==> config.mk <==
export PLATFORM = asap7
export DESIGN_NAME = fpu_sequencer
export DESIGN_NICKNAME = d
export VERILOG_FILES = /design/src/rtl/fpu_pkg.sv /design/src/rtl/fpu_op_decode.sv /design/src/rtl/fpu_sequencer.sv
export SDC_FILE = /design/constraint.sdc
export NUM_CORES = 1
export LEC_CHECK = 0
export BUFFER_PORTS_ARGS = -buffer_cell BUFx2_ASAP7_75t_R
export CELL_PAD_IN_SITES_DETAIL_PLACEMENT = 1
export CELL_PAD_IN_SITES_GLOBAL_PLACEMENT = 1
export CORE_UTILIZATION = 26
export CORNER = TC
export CTS_BUF_LIST = BUFx4_ASAP7_75t_R BUFx8_ASAP7_75t_R BUFx16f_ASAP7_75t_R
export DETAILED_ROUTE_END_ITERATION = 10
export MAX_ROUTING_LAYER = M5
export PLACE_DENSITY_LB_ADDON = 0.1
export REMOVE_ABC_BUFFERS = 1
export SYNTH_ARGS = -nofsm -noshare
export SYNTH_HDL_FRONTEND = slang
export SYNTH_SLANG_ARGS = --single-unit
==> constraint.sdc <==
# times in ps, capacitances in fF
create_clock -name Clk -period 270 [get_ports Clk]
set_input_delay 13.5 -clock Clk [delete_from_list [all_inputs] [get_ports Clk]]
set_output_delay 13.5 -clock Clk [all_outputs]
set_load 5 [all_outputs]
==> src/rtl/fpu_pkg.sv <==
// -----------------------------------------------------------------------------
// fpu_pkg
// Shared definitions for the FPU issue/sequencing logic: opcode encodings,
// default execute latencies and the sequencer state enum. Also used by the
// hazard unit through fpu_op_decode.
// -----------------------------------------------------------------------------
package fpu_pkg;

    // Opcode encodings on ReqOp / FPUCtrl; 8..15 are illegal.
    localparam logic [3:0] OP_ADD32 = 4'd0;
    localparam logic [3:0] OP_SUB32 = 4'd1;
    localparam logic [3:0] OP_MUL32 = 4'd2;
    localparam logic [3:0] OP_DIV32 = 4'd3;
    localparam logic [3:0] OP_ADD64 = 4'd4;
    localparam logic [3:0] OP_SUB64 = 4'd5;
    localparam logic [3:0] OP_MUL64 = 4'd6;
    localparam logic [3:0] OP_DIV64 = 4'd7;

    // Default execute latencies in cycles (legal range 1..32).
    localparam int unsigned DEF_LAT_ADD   = 2;
    localparam int unsigned DEF_LAT_MUL   = 4;
    localparam int unsigned DEF_LAT_DIV32 = 12;
    localparam int unsigned DEF_LAT_DIV64 = 24;

    typedef enum logic [1:0] {
        IDLE,
        EXEC,
        DONE
    } state_t;

endpackage

==> src/rtl/fpu_op_decode.sv <==
// -----------------------------------------------------------------------------
// fpu_op_decode
// Combinational opcode decoder: reports whether an opcode is legal and its
// execute latency. Latency is returned minus one so the full 1..32 range fits
// in five bits; it is the value the sequencer loads into its down-counter.
//
// Ports:
//   op_i      in  [3:0]  opcode
//   legal_o   out        opcode is one of ADD32..DIV64
//   lat_m1_o  out [4:0]  execute latency - 1 (0 for illegal opcodes)
// -----------------------------------------------------------------------------
module fpu_op_decode
    import fpu_pkg::*;
#(
    parameter int unsigned LAT_ADD   = DEF_LAT_ADD,
    parameter int unsigned LAT_MUL   = DEF_LAT_MUL,
    parameter int unsigned LAT_DIV32 = DEF_LAT_DIV32,
    parameter int unsigned LAT_DIV64 = DEF_LAT_DIV64
) (
    input  logic [3:0] op_i,
    output logic       legal_o,
    output logic [4:0] lat_m1_o
);

    localparam logic [4:0] ADD_M1   = 5'(LAT_ADD - 1);
    localparam logic [4:0] MUL_M1   = 5'(LAT_MUL - 1);
    localparam logic [4:0] DIV32_M1 = 5'(LAT_DIV32 - 1);
    localparam logic [4:0] DIV64_M1 = 5'(LAT_DIV64 - 1);

    always_comb begin
        legal_o  = 1'b1;
        lat_m1_o = '0;
        case (op_i)
            OP_ADD32, OP_SUB32, OP_ADD64, OP_SUB64: lat_m1_o = ADD_M1;
            OP_MUL32, OP_MUL64:                     lat_m1_o = MUL_M1;
            OP_DIV32:                               lat_m1_o = DIV32_M1;
            OP_DIV64:                               lat_m1_o = DIV64_M1;
            default:                                legal_o  = 1'b0;
        endcase
    end

endmodule

==> src/rtl/fpu_sequencer.sv <==
// -----------------------------------------------------------------------------
// fpu_sequencer
// Issue/sequencing controller for the FPU datapath. Accepts one operation at a
// time, drives the registered opcode/operands onto the FPU for an
// opcode-dependent number of cycles, captures the FPU result and presents it
// with its destination register until the consumer takes it.
//
// Ports:
//   Clk, Reset_n          clock; asynchronous active-low reset
//   ReqValid/ReqReady     request handshake (ReqReady is combinational)
//   ReqOp, ReqDest        opcode and destination register of the request
//   ReqA, ReqB            operands (32-bit ops use bits [31:0])
//   Flush                 abort any in-flight or pending operation
//   FPUCtrl, FPUBusA/B    registered opcode/operands to the FPU
//   FPUBusO               FPU result
//   RespValid/RespReady   response handshake
//   RespData, RespDest    captured result and its destination register
//   Busy                  sequencer is not idle
//   IllegalOp             one-cycle pulse after an illegal opcode was dropped
// -----------------------------------------------------------------------------
module fpu_sequencer
    import fpu_pkg::*;
#(
    parameter int unsigned LAT_ADD   = DEF_LAT_ADD,
    parameter int unsigned LAT_MUL   = DEF_LAT_MUL,
    parameter int unsigned LAT_DIV32 = DEF_LAT_DIV32,
    parameter int unsigned LAT_DIV64 = DEF_LAT_DIV64
) (
    input  logic        Clk,
    input  logic        Reset_n,
    input  logic        ReqValid,
    output logic        ReqReady,
    input  logic [3:0]  ReqOp,
    input  logic [4:0]  ReqDest,
    input  logic [63:0] ReqA,
    input  logic [63:0] ReqB,
    input  logic        Flush,
    output logic [3:0]  FPUCtrl,
    output logic [63:0] FPUBusA,
    output logic [63:0] FPUBusB,
    input  logic [63:0] FPUBusO,
    output logic        RespValid,
    input  logic        RespReady,
    output logic [63:0] RespData,
    output logic [4:0]  RespDest,
    output logic        Busy,
    output logic        IllegalOp
);

    state_t      state_q, state_d;
    logic [4:0]  cnt_q, cnt_d;
    logic [3:0]  ctrl_q, ctrl_d;
    logic [63:0] busa_q, busa_d;
    logic [63:0] busb_q, busb_d;
    logic [4:0]  dest_q, dest_d;
    logic [63:0] rdata_q, rdata_d;
    logic [4:0]  rdest_q, rdest_d;
    logic        illegal_q, illegal_d;

    logic        op_legal;
    logic [4:0]  op_lat_m1;
    logic        accept;
    logic        load;

    fpu_op_decode #(
        .LAT_ADD   (LAT_ADD),
        .LAT_MUL   (LAT_MUL),
        .LAT_DIV32 (LAT_DIV32),
        .LAT_DIV64 (LAT_DIV64)
    ) u_decode (
        .op_i     (ReqOp),
        .legal_o  (op_legal),
        .lat_m1_o (op_lat_m1)
    );

    // Ready in DONE only when the pending result drains this same cycle,
    // which gives back-to-back issue.
    assign ReqReady = !Flush && ((state_q == IDLE) || ((state_q == DONE) && RespReady));
    assign accept   = ReqValid && ReqReady;
    assign load     = accept && op_legal;

    always_comb begin
        state_d   = state_q;
        cnt_d     = cnt_q;
        ctrl_d    = ctrl_q;
        busa_d    = busa_q;
        busb_d    = busb_q;
        dest_d    = dest_q;
        rdata_d   = rdata_q;
        rdest_d   = rdest_q;
        illegal_d = accept && !op_legal;

        // Accept is already blocked by Flush, so a load never competes with it.
        if (Flush) begin
            state_d = IDLE;
        end else if (load) begin
            ctrl_d  = ReqOp;
            busa_d  = ReqA;
            busb_d  = ReqB;
            dest_d  = ReqDest;
            cnt_d   = op_lat_m1;
            state_d = EXEC;
        end else begin
            case (state_q)
                EXEC: begin
                    if (cnt_q != '0) begin
                        cnt_d = cnt_q - 5'd1;
                    end else begin
                        rdata_d = FPUBusO;
                        rdest_d = dest_q;
                        state_d = DONE;
                    end
                end
                // An illegal accept in DONE also consumes the result.
                DONE:    if (RespReady) state_d = IDLE;
                default: state_d = IDLE;
            endcase
        end
    end

    always_ff @(posedge Clk or negedge Reset_n) begin
        if (!Reset_n) begin
            state_q   <= IDLE;
            cnt_q     <= '0;
            ctrl_q    <= '0;
            busa_q    <= '0;
            busb_q    <= '0;
            dest_q    <= '0;
            rdata_q   <= '0;
            rdest_q   <= '0;
            illegal_q <= 1'b0;
        end else begin
            state_q   <= state_d;
            cnt_q     <= cnt_d;
            ctrl_q    <= ctrl_d;
            busa_q    <= busa_d;
            busb_q    <= busb_d;
            dest_q    <= dest_d;
            rdata_q   <= rdata_d;
            rdest_q   <= rdest_d;
            illegal_q <= illegal_d;
        end
    end

    assign FPUCtrl   = ctrl_q;
    assign FPUBusA   = busa_q;
    assign FPUBusB   = busb_q;
    assign RespData  = rdata_q;
    assign RespDest  = rdest_q;
    assign RespValid = (state_q == DONE);
    assign Busy      = (state_q != IDLE);
    assign IllegalOp = illegal_q;

endmodule

After elaboration in Yosys (flattened, before gate mapping)
Index checks and enable logic that the tools add are counted.
Cells by class
  $add $sub $neg: 1
  div/mod/pow operators: 0
  bitwise gates (word level): 3
  reduce and logical (&&, ||, !) cells: 21
  muxes and demuxes: 10
  magnitude comparators: 0
  equal/unequal tests: 11
  multipliers: 0
  shift-type cells: 0
Operators by type and width (number)
  one-hot mux 5 bit (4 select lines): 1
  equality test 4 x 3 -> 1 bit (second input constant): 4
  2-to-1 mux 5 bit: 3
  equality test 4 x 2 -> 1 bit (second input constant): 2
  2-to-1 mux 2 bit: 4
  OR reduction 8 bit: 1
  nonzero test 2 bit: 3
  logical AND 1 bit: 5
  nonzero test 5 bit: 1
  subtractor 5 x 1 -> 5 bit (second input constant): 1
  equality test 4 x 1 -> 1 bit (second input constant): 1
  zero test 4 bit: 1
  != test 4 x 2 -> 1 bit (second input constant): 1
  != test 4 bit (second input constant): 1
  one-hot mux 2 bit (2 select lines): 1
  AND reduction 2 bit: 2
  AND reduction 4 bit: 1
  OR reduction 4 bit: 1
  inverter 1 bit: 3
  AND reduction 3 bit: 1
  equality test 2 x 1 -> 1 bit (second input constant): 1
  equality test 2 bit (second input constant): 1
  zero test 1 bit: 2
  zero test 2 bit: 1
  other kinds (3): 3
Storage, ports and cells
  word-level logic and storage cells: 55
  input port bits: 206
  memories kept: 0
  latch bits: 0
  bits in registers: 214
  ROM bits: 0
  memory bits (writable): 0

Longest topological paths before layout
Gate-level depths: netlist of the first run.
  depth after elaboration: 8
  mapped depth: 7

Cells and area by module
Synthesis of the first run repeated with hierarchy kept, for this count alone.
Second synthesis, totals
  cell total of the unflattened synthesis: 927
  area total of the unflattened synthesis: 137.694 um^2
By module, submodules not included
  fpu_sequencer: area an instance 137.096 um^2, instances 1, cells an instance 920, sequential area each 81.123 um^2
  fpu_op_decode: area an instance 0.598 um^2, instances 1, cells an instance 7, sequential area each 0.000 um^2

Worst setup path before layout of the first run
No wires, ideal clock.
  path kind: register to register
  from: reg cnt_q[0]
  to: reg rdest_q[0] (netlist: RespDest[0])
  required time: 251.0 ps
  data arrival time: 238.0 ps
  path buffers: 2
  slack: 13.0 ps
  cell stages (with the launch flop): 6
  library setup time: 19.0 ps
  clock period less this slack: 257.0 ps
  cell sequence: DFFASRHQNx1 AND5x2 AND3x1 BUFx4f BUFx2 OA21x2
Between the ends
  cells in the longest elaborated chain, start to end: 3
Ends and longest elaborated chain
  from (decl): line fpu_sequencer.sv:51  | logic [4:0] cnt_q, cnt_d;
  from (signal assigned): line fpu_sequencer.sv:134  | cnt_q <= cnt_d;
  nonzero test 5 bit: line fpu_sequencer.sv:106  | if (cnt_q != '0) begin
  inverter 1 bit (no line)
  AND reduction 4 bit (no line)
  to (signal assigned): line fpu_sequencer.sv:140  | rdest_q <= rdest_d;
  to (decl): line fpu_sequencer.sv:57  | logic [4:0] rdest_q, rdest_d;
Every way passes these cells.
A chain may end at the register's enable or synchronous reset.

Final worst setup path of the first run
  from: reg state_q[1]
  to: reg busb_q[33] (netlist: FPUBusB[33])
Between the ends
  cells in the longest elaborated chain, start to end: 7
  elaborated cells on any way between the ends: 8
  classes of those cells: 1 x eq/ne; 7 x reduce/logical
Ends and longest elaborated chain
  from (decl): line fpu_sequencer.sv:50  | state_t state_q, state_d;
  from (signal assigned): line fpu_sequencer.sv:133  | state_q <= state_d;
  equality test 2 bit: line fpu_sequencer.sv:78  | assign ReqReady = !Flush && ((state_q == IDLE) || ((state_q == DONE) && RespReady));
  logical AND 1 bit: line fpu_sequencer.sv:78
  logical OR 1 bit *: line fpu_sequencer.sv:78
  logical AND 1 bit *: line fpu_sequencer.sv:78
  logical AND 1 bit *: line fpu_sequencer.sv:79  | assign accept = ReqValid && ReqReady;
  logical AND 1 bit *: line fpu_sequencer.sv:80  | assign load = accept && op_legal;
  AND reduction 2 bit (no line) *
  to (signal assigned): line fpu_sequencer.sv:137  | busb_q <= busb_d;
  to (decl): line fpu_sequencer.sv:54  | logic [63:0] busb_q, busb_d;
Mark *: on every way between the ends. The rest lies on a longest branch, timed or not.

==> results_dict.tcl, run 1 <==
set metrics [dict create \
    status "complete, but fails checks" \
    violations "setup timing" \
    rr_worst_depth 5 \
    ioPinCount 411 \
    layout_common_cells "1000 x BUFx2, 214 x DFFASRHQNx1, 214 x TIEHIx1" \
    rows 85 \
    start_kind "flip-flop" \
    setup_ws_ps -2.21 \
    die_h_um 25.1 \
    async_reset_ff_frac 1.00 \
    cts_max_level 1 \
    tns_ps -5.60 \
    min_period_ps 272 \
    core-area_sq_um 529 \
    reg2reg_from "state_q[1]" \
    grt_overflow 0 \
    synth_area_sq_um 139 \
    power_density_nw_per_um2 15100 \
    synth_ff_type "DFFASRHQNx1" \
    rrSetupSlack_ps -2 \
    cp-end-kind "flip-flop" \
    final_hold_viol_count 0 \
    ys_seq_area_frac 0.583 \
    worst-setup-path-type "flip-flop to flip-flop" \
    final_util 0.440 \
    ir_drop_v 0.00448 \
    first_global_vias 11800 \
    port_buffers 410 \
    leakage_nw 188 \
    synthesis.instances 923 \
    worstSetupStartpoint "state_q[1]" \
    insertion_delay_ps 82 \
    first_iter_violations 188 \
    drc 0 \
    vias 13000 \
    wire_per_inst_um 1.99 \
    routed_via_density 5.56 \
    setup_viol 4 \
    grt_pass1_wl_mm 6.49 \
    r2r_end "FPUBusB[33]" \
    p_total_mw 3.51 \
    rsz0062_at_grt "yes" \
    placed_cells 1711 \
    wl_mm 4.65 \
    tritoncts "built" \
    antenna_left 0 \
    initial_core_util 0.263 \
    clk_pin_slew_worst_paths_ps 15 \
    finalCritPeriodShare 1.01 \
    track_usage 0.103 \
    finalMaxSlewViolations 0 \
    diodes 0 \
    tightest_slew_ps 199 \
    hold_ws_ps 3.14 \
    layoutNonFillerInstCount 2333 \
    path_max_fanout 38 \
    area_delta_synth_final_pct 67.4 \
    fp.dieArea_sq_um 631 \
    cts_buffer_depth 3 \
    cts_buffers 15 \
    drv_cap 0 \
    cp.required_ps 343 \
    hp-class "input port to flip-flop" \
    ys_types 26 \
    finClkSkew_ps 5.86 \
    crit_path_end "FPUBusB[33]" \
    drtPass1Iterations 4 \
    ys_ff_latch 214 \
    final_nets 2362 \
    dpl.hpwl_mm 3.02 \
    cts_sinks 214 \
    grt_start_max_net_pins 71 \
    layout_commonest_cell "BUFx2" \
    avgSynthCellArea_sq_um 0.151 \
    fmax_mhz 3670 \
    slew_headroom 0.377 \
    drive_gt1_frac 0.596 \
    die_w_um 25.1 \
    yosysWarnings 1 \
    clock-root-buffer "BUFx8" \
    gp_congestion 0.614 \
    cp.arrival_ps 345 \
]
registers in the layout, indices dropped and copies added (netlist names):
| register | cells |
|---|---|
| state_q | 2 |
| FPUCtrl | 4 |
| FPUBusA | 64 |
| RespData | 64 |
| IllegalOp | 1 |
| FPUBusB | 64 |
| cnt_q | 5 |
| RespDest | 5 |
| dest_q | 5 |
stage by stage:
step | area, sq um | setup slack [ps]
4_1_cts | 214 | 3.49
3_3_place_gp | 183 | 4.22
5_1_grt | 233 | -7.39
3_5_place_dp | 183 | -0.288
2_1_floorplan | 143 | -433
6_report | 233 | -2.21
worst max-delay path, stage by stage, from the launching register on:
cell	delay [ps]
DFFASRHQNx1	66
BUFx3	25
NOR2x1	11
OR5x1	61
BUFx6f	33
AO21x2	42
synthesized netlist by cell type (all sizes together), types with 2 or more instances:
master / number / share of area
AND2: 132 / 0.096
AND3: 9 / 0.0057
AND4: 2 / 0.0015
AND5: 3 / 0.0050
AO21: 201 / 0.13
AOI21: 2 / 0.0017
BUF: 47 / 0.040
DFFASRHQN: 214 / 0.58
INV: 212 / 0.067
NAND2: 8 / 0.0050
NOR2: 74 / 0.047
OA21: 9 / 0.0066
OR2: 3 / 0.0025
OR5: 2 / 0.0017
XNOR2: 2 / 0.0023
power by group:
group          leakage (nW)  switching [mW]  internal (mW)
sequential             38.0           0.121           1.16
combinational           142           0.852          0.646
clock                  7.95           0.342          0.392
logic make-up after synthesis:
group / Yosys count / synth area share
compound gates: 213 / 0.143
xor+xnor: 2 / 0.00231
buf+inv: 259 / 0.107
flops: 214 / 0.583
other cells: 1 / 0.000315
simple gates: 234 / 0.164
layer usage:
layer / wire (um) / share of wire / GRT usage / vias to the layer above
M7: 0 / 0 / - / -
M5: 197 / 0.042 / 0.0205 / 0
M4: 492 / 0.11 / 0.0395 / 216
M3: 2090 / 0.45 / 0.146 / 723
M6: 0 / 0 / - / 0
M1: - / - / - / 5009
M2: 1870 / 0.40 / 0.185 / 7032
area by class of cell:
type / instances / area (sq um)
Clock buffer: 21 / 5.06
Clock inverter: 3 / 0.233
Fill cell: 3709 / 296
Inverter: 212 / 9.29
Multi-Input combinational cell: 449 / 43.0
Sequential cell: 214 / 81.1
Tap cell: 170 / 4.96
Tie cell: 214 / 9.36
Timing Repair Buffer: 1050 / 79.7
how the worst min path moves through the flow:
stage                     startpoint          end  slack [ps]  cells past startpoint
final                       ReqA[43]  FPUBusA[43]           3                      5
after global routing         ReqB[0]   FPUBusB[0]        -0.9                      5
after CTS                   ReqA[42]  FPUBusA[42]         -35                      3
after detailed placement    ReqValid    IllegalOp          38                      2
after global placement      ReqValid    IllegalOp          37                      2
after floorplan              Reset_n   FPUBusA[0]          -8                      0
what timing repair did:
item | CTS | global route
setup buffers | 2 | 4
hold buffers | 349 | 244
pin swaps | 1 | 4
hold endpoints to repair | 341 | 183
endpoints found under the setup margin | 73 | 83
Power figures use the tool's default switching activity.
==> run 2, diff against run 1 <==
--- a/config.mk
+++ b/config.mk
@@ -15,6 +15,7 @@
 export MAX_ROUTING_LAYER = M5
 export PLACE_DENSITY_LB_ADDON = 0.1
 export REMOVE_ABC_BUFFERS = 1
+export SETUP_SLACK_MARGIN = 2.0
 export SYNTH_ARGS = -nofsm -noshare
 export SYNTH_HDL_FRONTEND = slang
 export SYNTH_SLANG_ARGS = --single-unit
==> run 2 against run 1 <==
Effect of this change:
- routed wire length increased by 0.19%
- setup slack worse by 0.55 ps
- sequential power about the same
- highest routed layer unchanged
- sequential share of layout area about the same
- combinational power hardly changed
- critical endpoint unchanged
- the run still ends with setup timing unresolved
- worst hold slack lost 0.33 ps
- largest power group unchanged
- global-route usage is essentially flat
==> results_dict.tcl, run 2 (same netlist as run 1, synthesis figures left out) <==
set metrics [dict create \
    layout_common_cells "998 x BUFx2, 214 x DFFASRHQNx1, 214 x TIEHIx1" \
    power_density_nw_per_um2 15100 \
    die_h_um 25.1 \
    finClkSkew_ps 5.90 \
    grt_pass1_wl_mm 6.49 \
    finalCritPeriodShare 1.01 \
    ioPinCount 411 \
    vias 13000 \
    crit_chain "BUFx3, NOR2x1, OR5x1, BUFx6f, AO21x2" \
    critPathSlowestCell "DFFASRHQNx1" \
    fp.dieArea_sq_um 631 \
    wl_mm 4.66 \
    finalMaxSlewViolations 0 \
    grt_start_max_net_pins 71 \
    crit_buf_inv 2 \
    grt_overflow 0 \
    insertion_delay_ps 82 \
    layout_commonest_cell "BUFx2" \
    min_period_ps 273 \
    status "complete, but fails checks" \
    drtPass1Iterations 6 \
    slew_headroom 0.384 \
    pwr-share-seq 0.364 \
    gp_congestion 0.614 \
    routed_via_density 5.57 \
    first_iter_violations 184 \
    track_usage 0.103 \
    power_frac_comb 0.426 \
    antenna_left 0 \
    clk_pin_slew_worst_paths_ps 16 \
    drive_gt1_frac 0.596 \
    start_kind "flip-flop" \
    netSwitchingFraction 0.375 \
    initial_core_util 0.263 \
    cts_buffer_depth 3 \
    worst-setup-path-type "flip-flop to flip-flop" \
    setup_viol 4 \
    cp.arrival_ps 345 \
    cp-end-kind "flip-flop" \
    final_util 0.440 \
    final_cell_area_sq_um 233 \
    final_nets 2361 \
    cts_buffers 15 \
    tritoncts "built" \
    path_max_fanout 38 \
    diodes 0 \
    cts_max_level 1 \
    rows 85 \
    drc 0 \
    crit_family "simple AND/OR/NAND/NOR gates" \
    fmax_mhz 3670 \
    violations "setup timing" \
    setup_ws_ps -2.76 \
    dpl.hpwl_mm 3.02 \
    tightest_slew_ps 197 \
    p_sw_mw 1.32 \
    port_buffers 410 \
    core-area_sq_um 529 \
    leakage_nw 189 \
    p_int_mw 2.20 \
    post_dp_cell_area_sq_um 183 \
    clock-root-buffer "BUFx8" \
    area_delta_synth_final_pct 67.5 \
    rsz0062_at_grt "yes" \
    first_global_vias 11800 \
    critPathMaxStageDelay_ps 66 \
    final_hold_viol_count 0 \
    die_w_um 25.1 \
    cp.required_ps 343 \
    cts_sinks 214 \
    wire_per_inst_um 2.00 \
    drv_cap 0 \
    p_clk_frac 0.209 \
    ir_drop_v 0.00434 \
    hp-class "input port to flip-flop" \
]
-- run 2: changes by cell type in the layout (fill, tap and decap cells not counted) --
cell / before / now
BUFx2: 1000 / 998
BUFx6f: 21 / 19
BUFx10: 0 / 1
BUFx12f: 6 / 7
BUFx4f: 1 / 2
-- run 2: worst paths after layout --
kind / to / slack [ps] / start / cells past startpoint
worst max register to register: FPUBusB[33] / -3 / state_q[1] / 5
max in group asynchronous: FPUBusB[12] / 173 / Reset_n / 6
worst min-delay path: RespData[5] / 3 / FPUBusO[5] / 5
worst min register to register: FPUCtrl[1] / 60 / FPUCtrl[1] / 1
worst max-delay path: FPUBusB[33] / -3 / state_q[1] / 5
min in group asynchronous: RespData[0] / 18 / Reset_n / 6
-- run 2: per-stage QoR --
| stage | hold slack (ps) | worst slack (ps) | TNS [ps] | power (mW) | cells |
|---|---|---|---|---|---|
| 6_report | 2.81 | -2.76 | -7.00 | 3.51 | 2332 |
| 3_3_place_gp | 37.3 | 4.22 | 0 | 2.62 | 1711 |
| 2_1_floorplan | -7.66 | -433 | -67897 | 2.19 | 1089 |
| 4_1_cts | -35.0 | 3.49 | 0 | 3.46 | 2085 |
| 3_5_place_dp | 38.1 | -0.288 | -0.445 | 2.63 | 1711 |
| 5_1_grt | -0.884 | -7.71 | -251 | 3.63 | 2332 |
-- run 2: power groups by stage --
stage               logic [mW]  registers, mW  clock network [mW]
global route              1.56           1.29               0.779
global placement          1.33           1.29                   0
floorplan                0.903           1.29                   0
CTS                       1.43           1.28               0.754
finish                    1.50           1.28               0.735
detailed placement        1.33           1.30                   0
-- run 2: final cells by class --
class | instances | area [sq um]
clock buffer | 21 | 5.06
clock inverter | 3 | 0.233
fill | 3700 | 296
inverter | 212 | 9.29
multi-input combinational | 449 | 43.0
sequential | 214 | 81.1
tap | 170 | 4.96
tie | 214 | 9.36
timing repair buffer | 1049 | 79.8
-- run 2: worst reg2reg max path: cells and delay by family, from the launching register on --
kind / cells / stage delay (ps)
buf+inv: 2 / 59
flops: 1 / 66
simple gates: 2 / 72
compound gates: 1 / 67
-- run 2: metal layers --
layer,wire [um],vias to the layer above,track usage
M6,0,0,-
M4,502,215,0.0397
M5,198,0,0.0205
M3,2090,744,0.146
M1,-,5007,-
M2,1870,7022,0.185
M7,0,-,-
-- run 2: what timing repair did --
| item | in CTS | in global routing |
|---|---|---|
| endpoints found under the hold margin | 341 | 185 |
| setup buffers | 2 | 5 |
| hold buffers | 348 | 243 |
| setup endpoints to repair | 86 | 108 |
| pin swaps | 1 | 6 |
==> run 3, diff against run 2 <==
--- a/config.mk
+++ b/config.mk
@@ -5,13 +5,14 @@
 export SDC_FILE = /design/constraint.sdc
 export NUM_CORES = 1
 export LEC_CHECK = 0
-export BUFFER_PORTS_ARGS = -buffer_cell BUFx2_ASAP7_75t_R
+export CAP_MARGIN = 40
 export CELL_PAD_IN_SITES_DETAIL_PLACEMENT = 1
 export CELL_PAD_IN_SITES_GLOBAL_PLACEMENT = 1
 export CORE_UTILIZATION = 26
 export CORNER = TC
 export CTS_BUF_LIST = BUFx4_ASAP7_75t_R BUFx8_ASAP7_75t_R BUFx16f_ASAP7_75t_R
 export DETAILED_ROUTE_END_ITERATION = 10
+export DONT_BUFFER_PORTS = 1
 export MAX_ROUTING_LAYER = M5
 export PLACE_DENSITY_LB_ADDON = 0.1
 export REMOVE_ABC_BUFFERS = 1
==> run 3 against run 2 <==
Effect of this change:
- highest routed layer unchanged
- non-clock buffer count decreased by 419
- the run ends with hold timing, setup timing unresolved
- power decreased by 7.4%
- design area decreased by 12%
- critical path type unchanged
- clock-buffer cell count increased by 1
- routed wire length decreased by 6.4%
- first-iteration DRC count increased by 7.6%
==> results_dict.tcl, run 3 (same netlist as run 1, synthesis figures left out) <==
set metrics [dict create \
    final_hold_viol_count 145 \
    finClkSkew_ps 5.74 \
    cts_max_level 1 \
    gp_congestion 0.608 \
    rrSetupSlack_ps -5 \
    port_buffers 0 \
    worst-setup-path-type "flip-flop to flip-flop" \
    first_iter_violations 198 \
    p_clk_frac 0.235 \
    final_util 0.388 \
    clk_pin_slew_worst_paths_ps 16 \
    min_period_ps 275 \
    drc 0 \
    hold_ws_ps -30.4 \
    power_frac_comb 0.371 \
    reg2reg_from "state_q[1]" \
    netSwitchingFraction 0.383 \
    ir_drop_v 0.00474 \
    wl_mm 4.36 \
    violations "hold timing, setup timing" \
    dpl.hpwl_mm 2.71 \
    insertion_delay_ps 82 \
    die_h_um 25.1 \
    clock-root-buffer "BUFx8" \
    hold_depth 3 \
    wire_per_inst_um 2.28 \
    finalMaxSlewViolations 0 \
    setup_ws_ps -5.25 \
    rr_worst_depth 6 \
    tritoncts "built" \
    final_nets 1942 \
    layout_common_cells "583 x BUFx2, 214 x DFFASRHQNx1, 214 x TIEHIx1" \
    routed_via_density 5.82 \
    path_max_fanout 26 \
    p_sw_mw 1.25 \
    fp.dieArea_sq_um 631 \
    tightest_slew_ps 213 \
    diodes 0 \
    drive_gt1_frac 0.500 \
    cts_buffer_depth 3 \
    antenna_left 0 \
    grt_start_max_net_pins 207 \
    pre_cts_slack_ps -5.43 \
    finalCritPeriodShare 1.02 \
    status "complete, but fails checks" \
    ioPinCount 411 \
    hp-class "input port to flip-flop" \
    pwr-share-seq 0.394 \
    leakage_nw 162 \
    layout_commonest_cell "BUFx2" \
    p_int_mw 2.01 \
    fmax_mhz 3630 \
    initial_core_util 0.263 \
    cp-end-kind "flip-flop" \
    die_w_um 25.1 \
    grt_pass1_wl_mm 5.70 \
    area_delta_synth_final_pct 47.6 \
    grt_overflow 0 \
    vias 11100 \
    cts_buffers 15 \
    power_density_nw_per_um2 15900 \
    slew_headroom 0.333 \
    start_kind "flip-flop" \
    first_global_vias 9384 \
    setup_viol 28 \
    cp.required_ps 331 \
    r2r_end "FPUBusB[56]" \
    track_usage 0.0930 \
    drv_cap 0 \
    cts_sinks 214 \
    rows 85 \
    hold_path_end "FPUBusA[13]" \
    cp.arrival_ps 336 \
    tns_ps -61.8 \
    rsz0062_at_grt "yes" \
    core-area_sq_um 529 \
    drtPass1Iterations 5 \
    holdCritStartpoint "ReqA[13]" \
]
==> run 3: routing by layer <==
layer  vias to the layer above  wire (um)  share of wire  GRT usage
M1                        4170          -              -          -
M2                        6079       1730           0.40      0.165
M3                         688       1910           0.44      0.121
M4                         211        504           0.12     0.0437
M5                           0        221          0.051     0.0267
M6                           0          0              0          -
M7                           -          0              0          -
==> run 3: worst max-delay path, cell delays in order (launching register included) <==
cell	delay (ps)
DFFASRHQNx1	68
OR2x6	29
AND5x2	46
BUFx6f	26
BUFx10	27
AND2x2	28
AO21x2	17
==> run 3: through the flow <==
stage	total power, mW	area (sq um)	cells
2_1_floorplan	2.19	143	1089
3_3_place_gp	2.30	152	1292
3_5_place_dp	2.31	152	1292
4_1_cts	3.18	177	1582
5_1_grt	3.36	205	1914
6_report	3.25	205	1914
==> run 3: what timing repair did <==
| action | CTS | global route |
|---|---|---|
| hold endpoints to repair | 423 | 254 |
| pin swaps | 1 | 34 |
| gates cloned | 0 | 4 |
| endpoints found under the setup margin | 45 | 110 |
| setup buffers | 1 | 6 |
| hold buffers | 264 | 320 |
==> run 3: worst max-delay path by stage <==
stage	depth (start not counted)	endpoint	from	slack [ps]
after floorplan	3	RespDest[0]	cnt_q[0]	-433
after global placement	5	cnt_q[4]	state_q[1]	-2
after detailed placement	5	cnt_q[4]	state_q[1]	-5
after CTS	5	FPUBusA[48]	state_q[0]	2
after global routing	6	FPUBusA[8]	state_q[1]	-15
final	6	FPUBusB[56]	state_q[1]	-5
==> run 3: area by class of cell <==
| class | instances | area (sq um) |
|---|---|---|
| timing repair buffer | 630 | 49.9 |
| tie | 214 | 9.36 |
| sequential | 214 | 81.1 |
| inverter | 212 | 9.29 |
| fill | 3290 | 324 |
| clock buffer | 22 | 5.45 |
| multi-input combinational | 449 | 44.7 |
| clock inverter | 3 | 0.437 |
| tap | 170 | 4.96 |
==> run 3: power groups by stage <==
stage          sequential, mW  combinational (mW)  clock [mW]
5_1_grt                  1.29                1.26       0.813
6_report                 1.28                1.21       0.765
3_5_place_dp             1.30                1.01           0
2_1_floorplan            1.29               0.903           0
4_1_cts                  1.28                1.11       0.789
3_3_place_gp             1.29                1.01           0
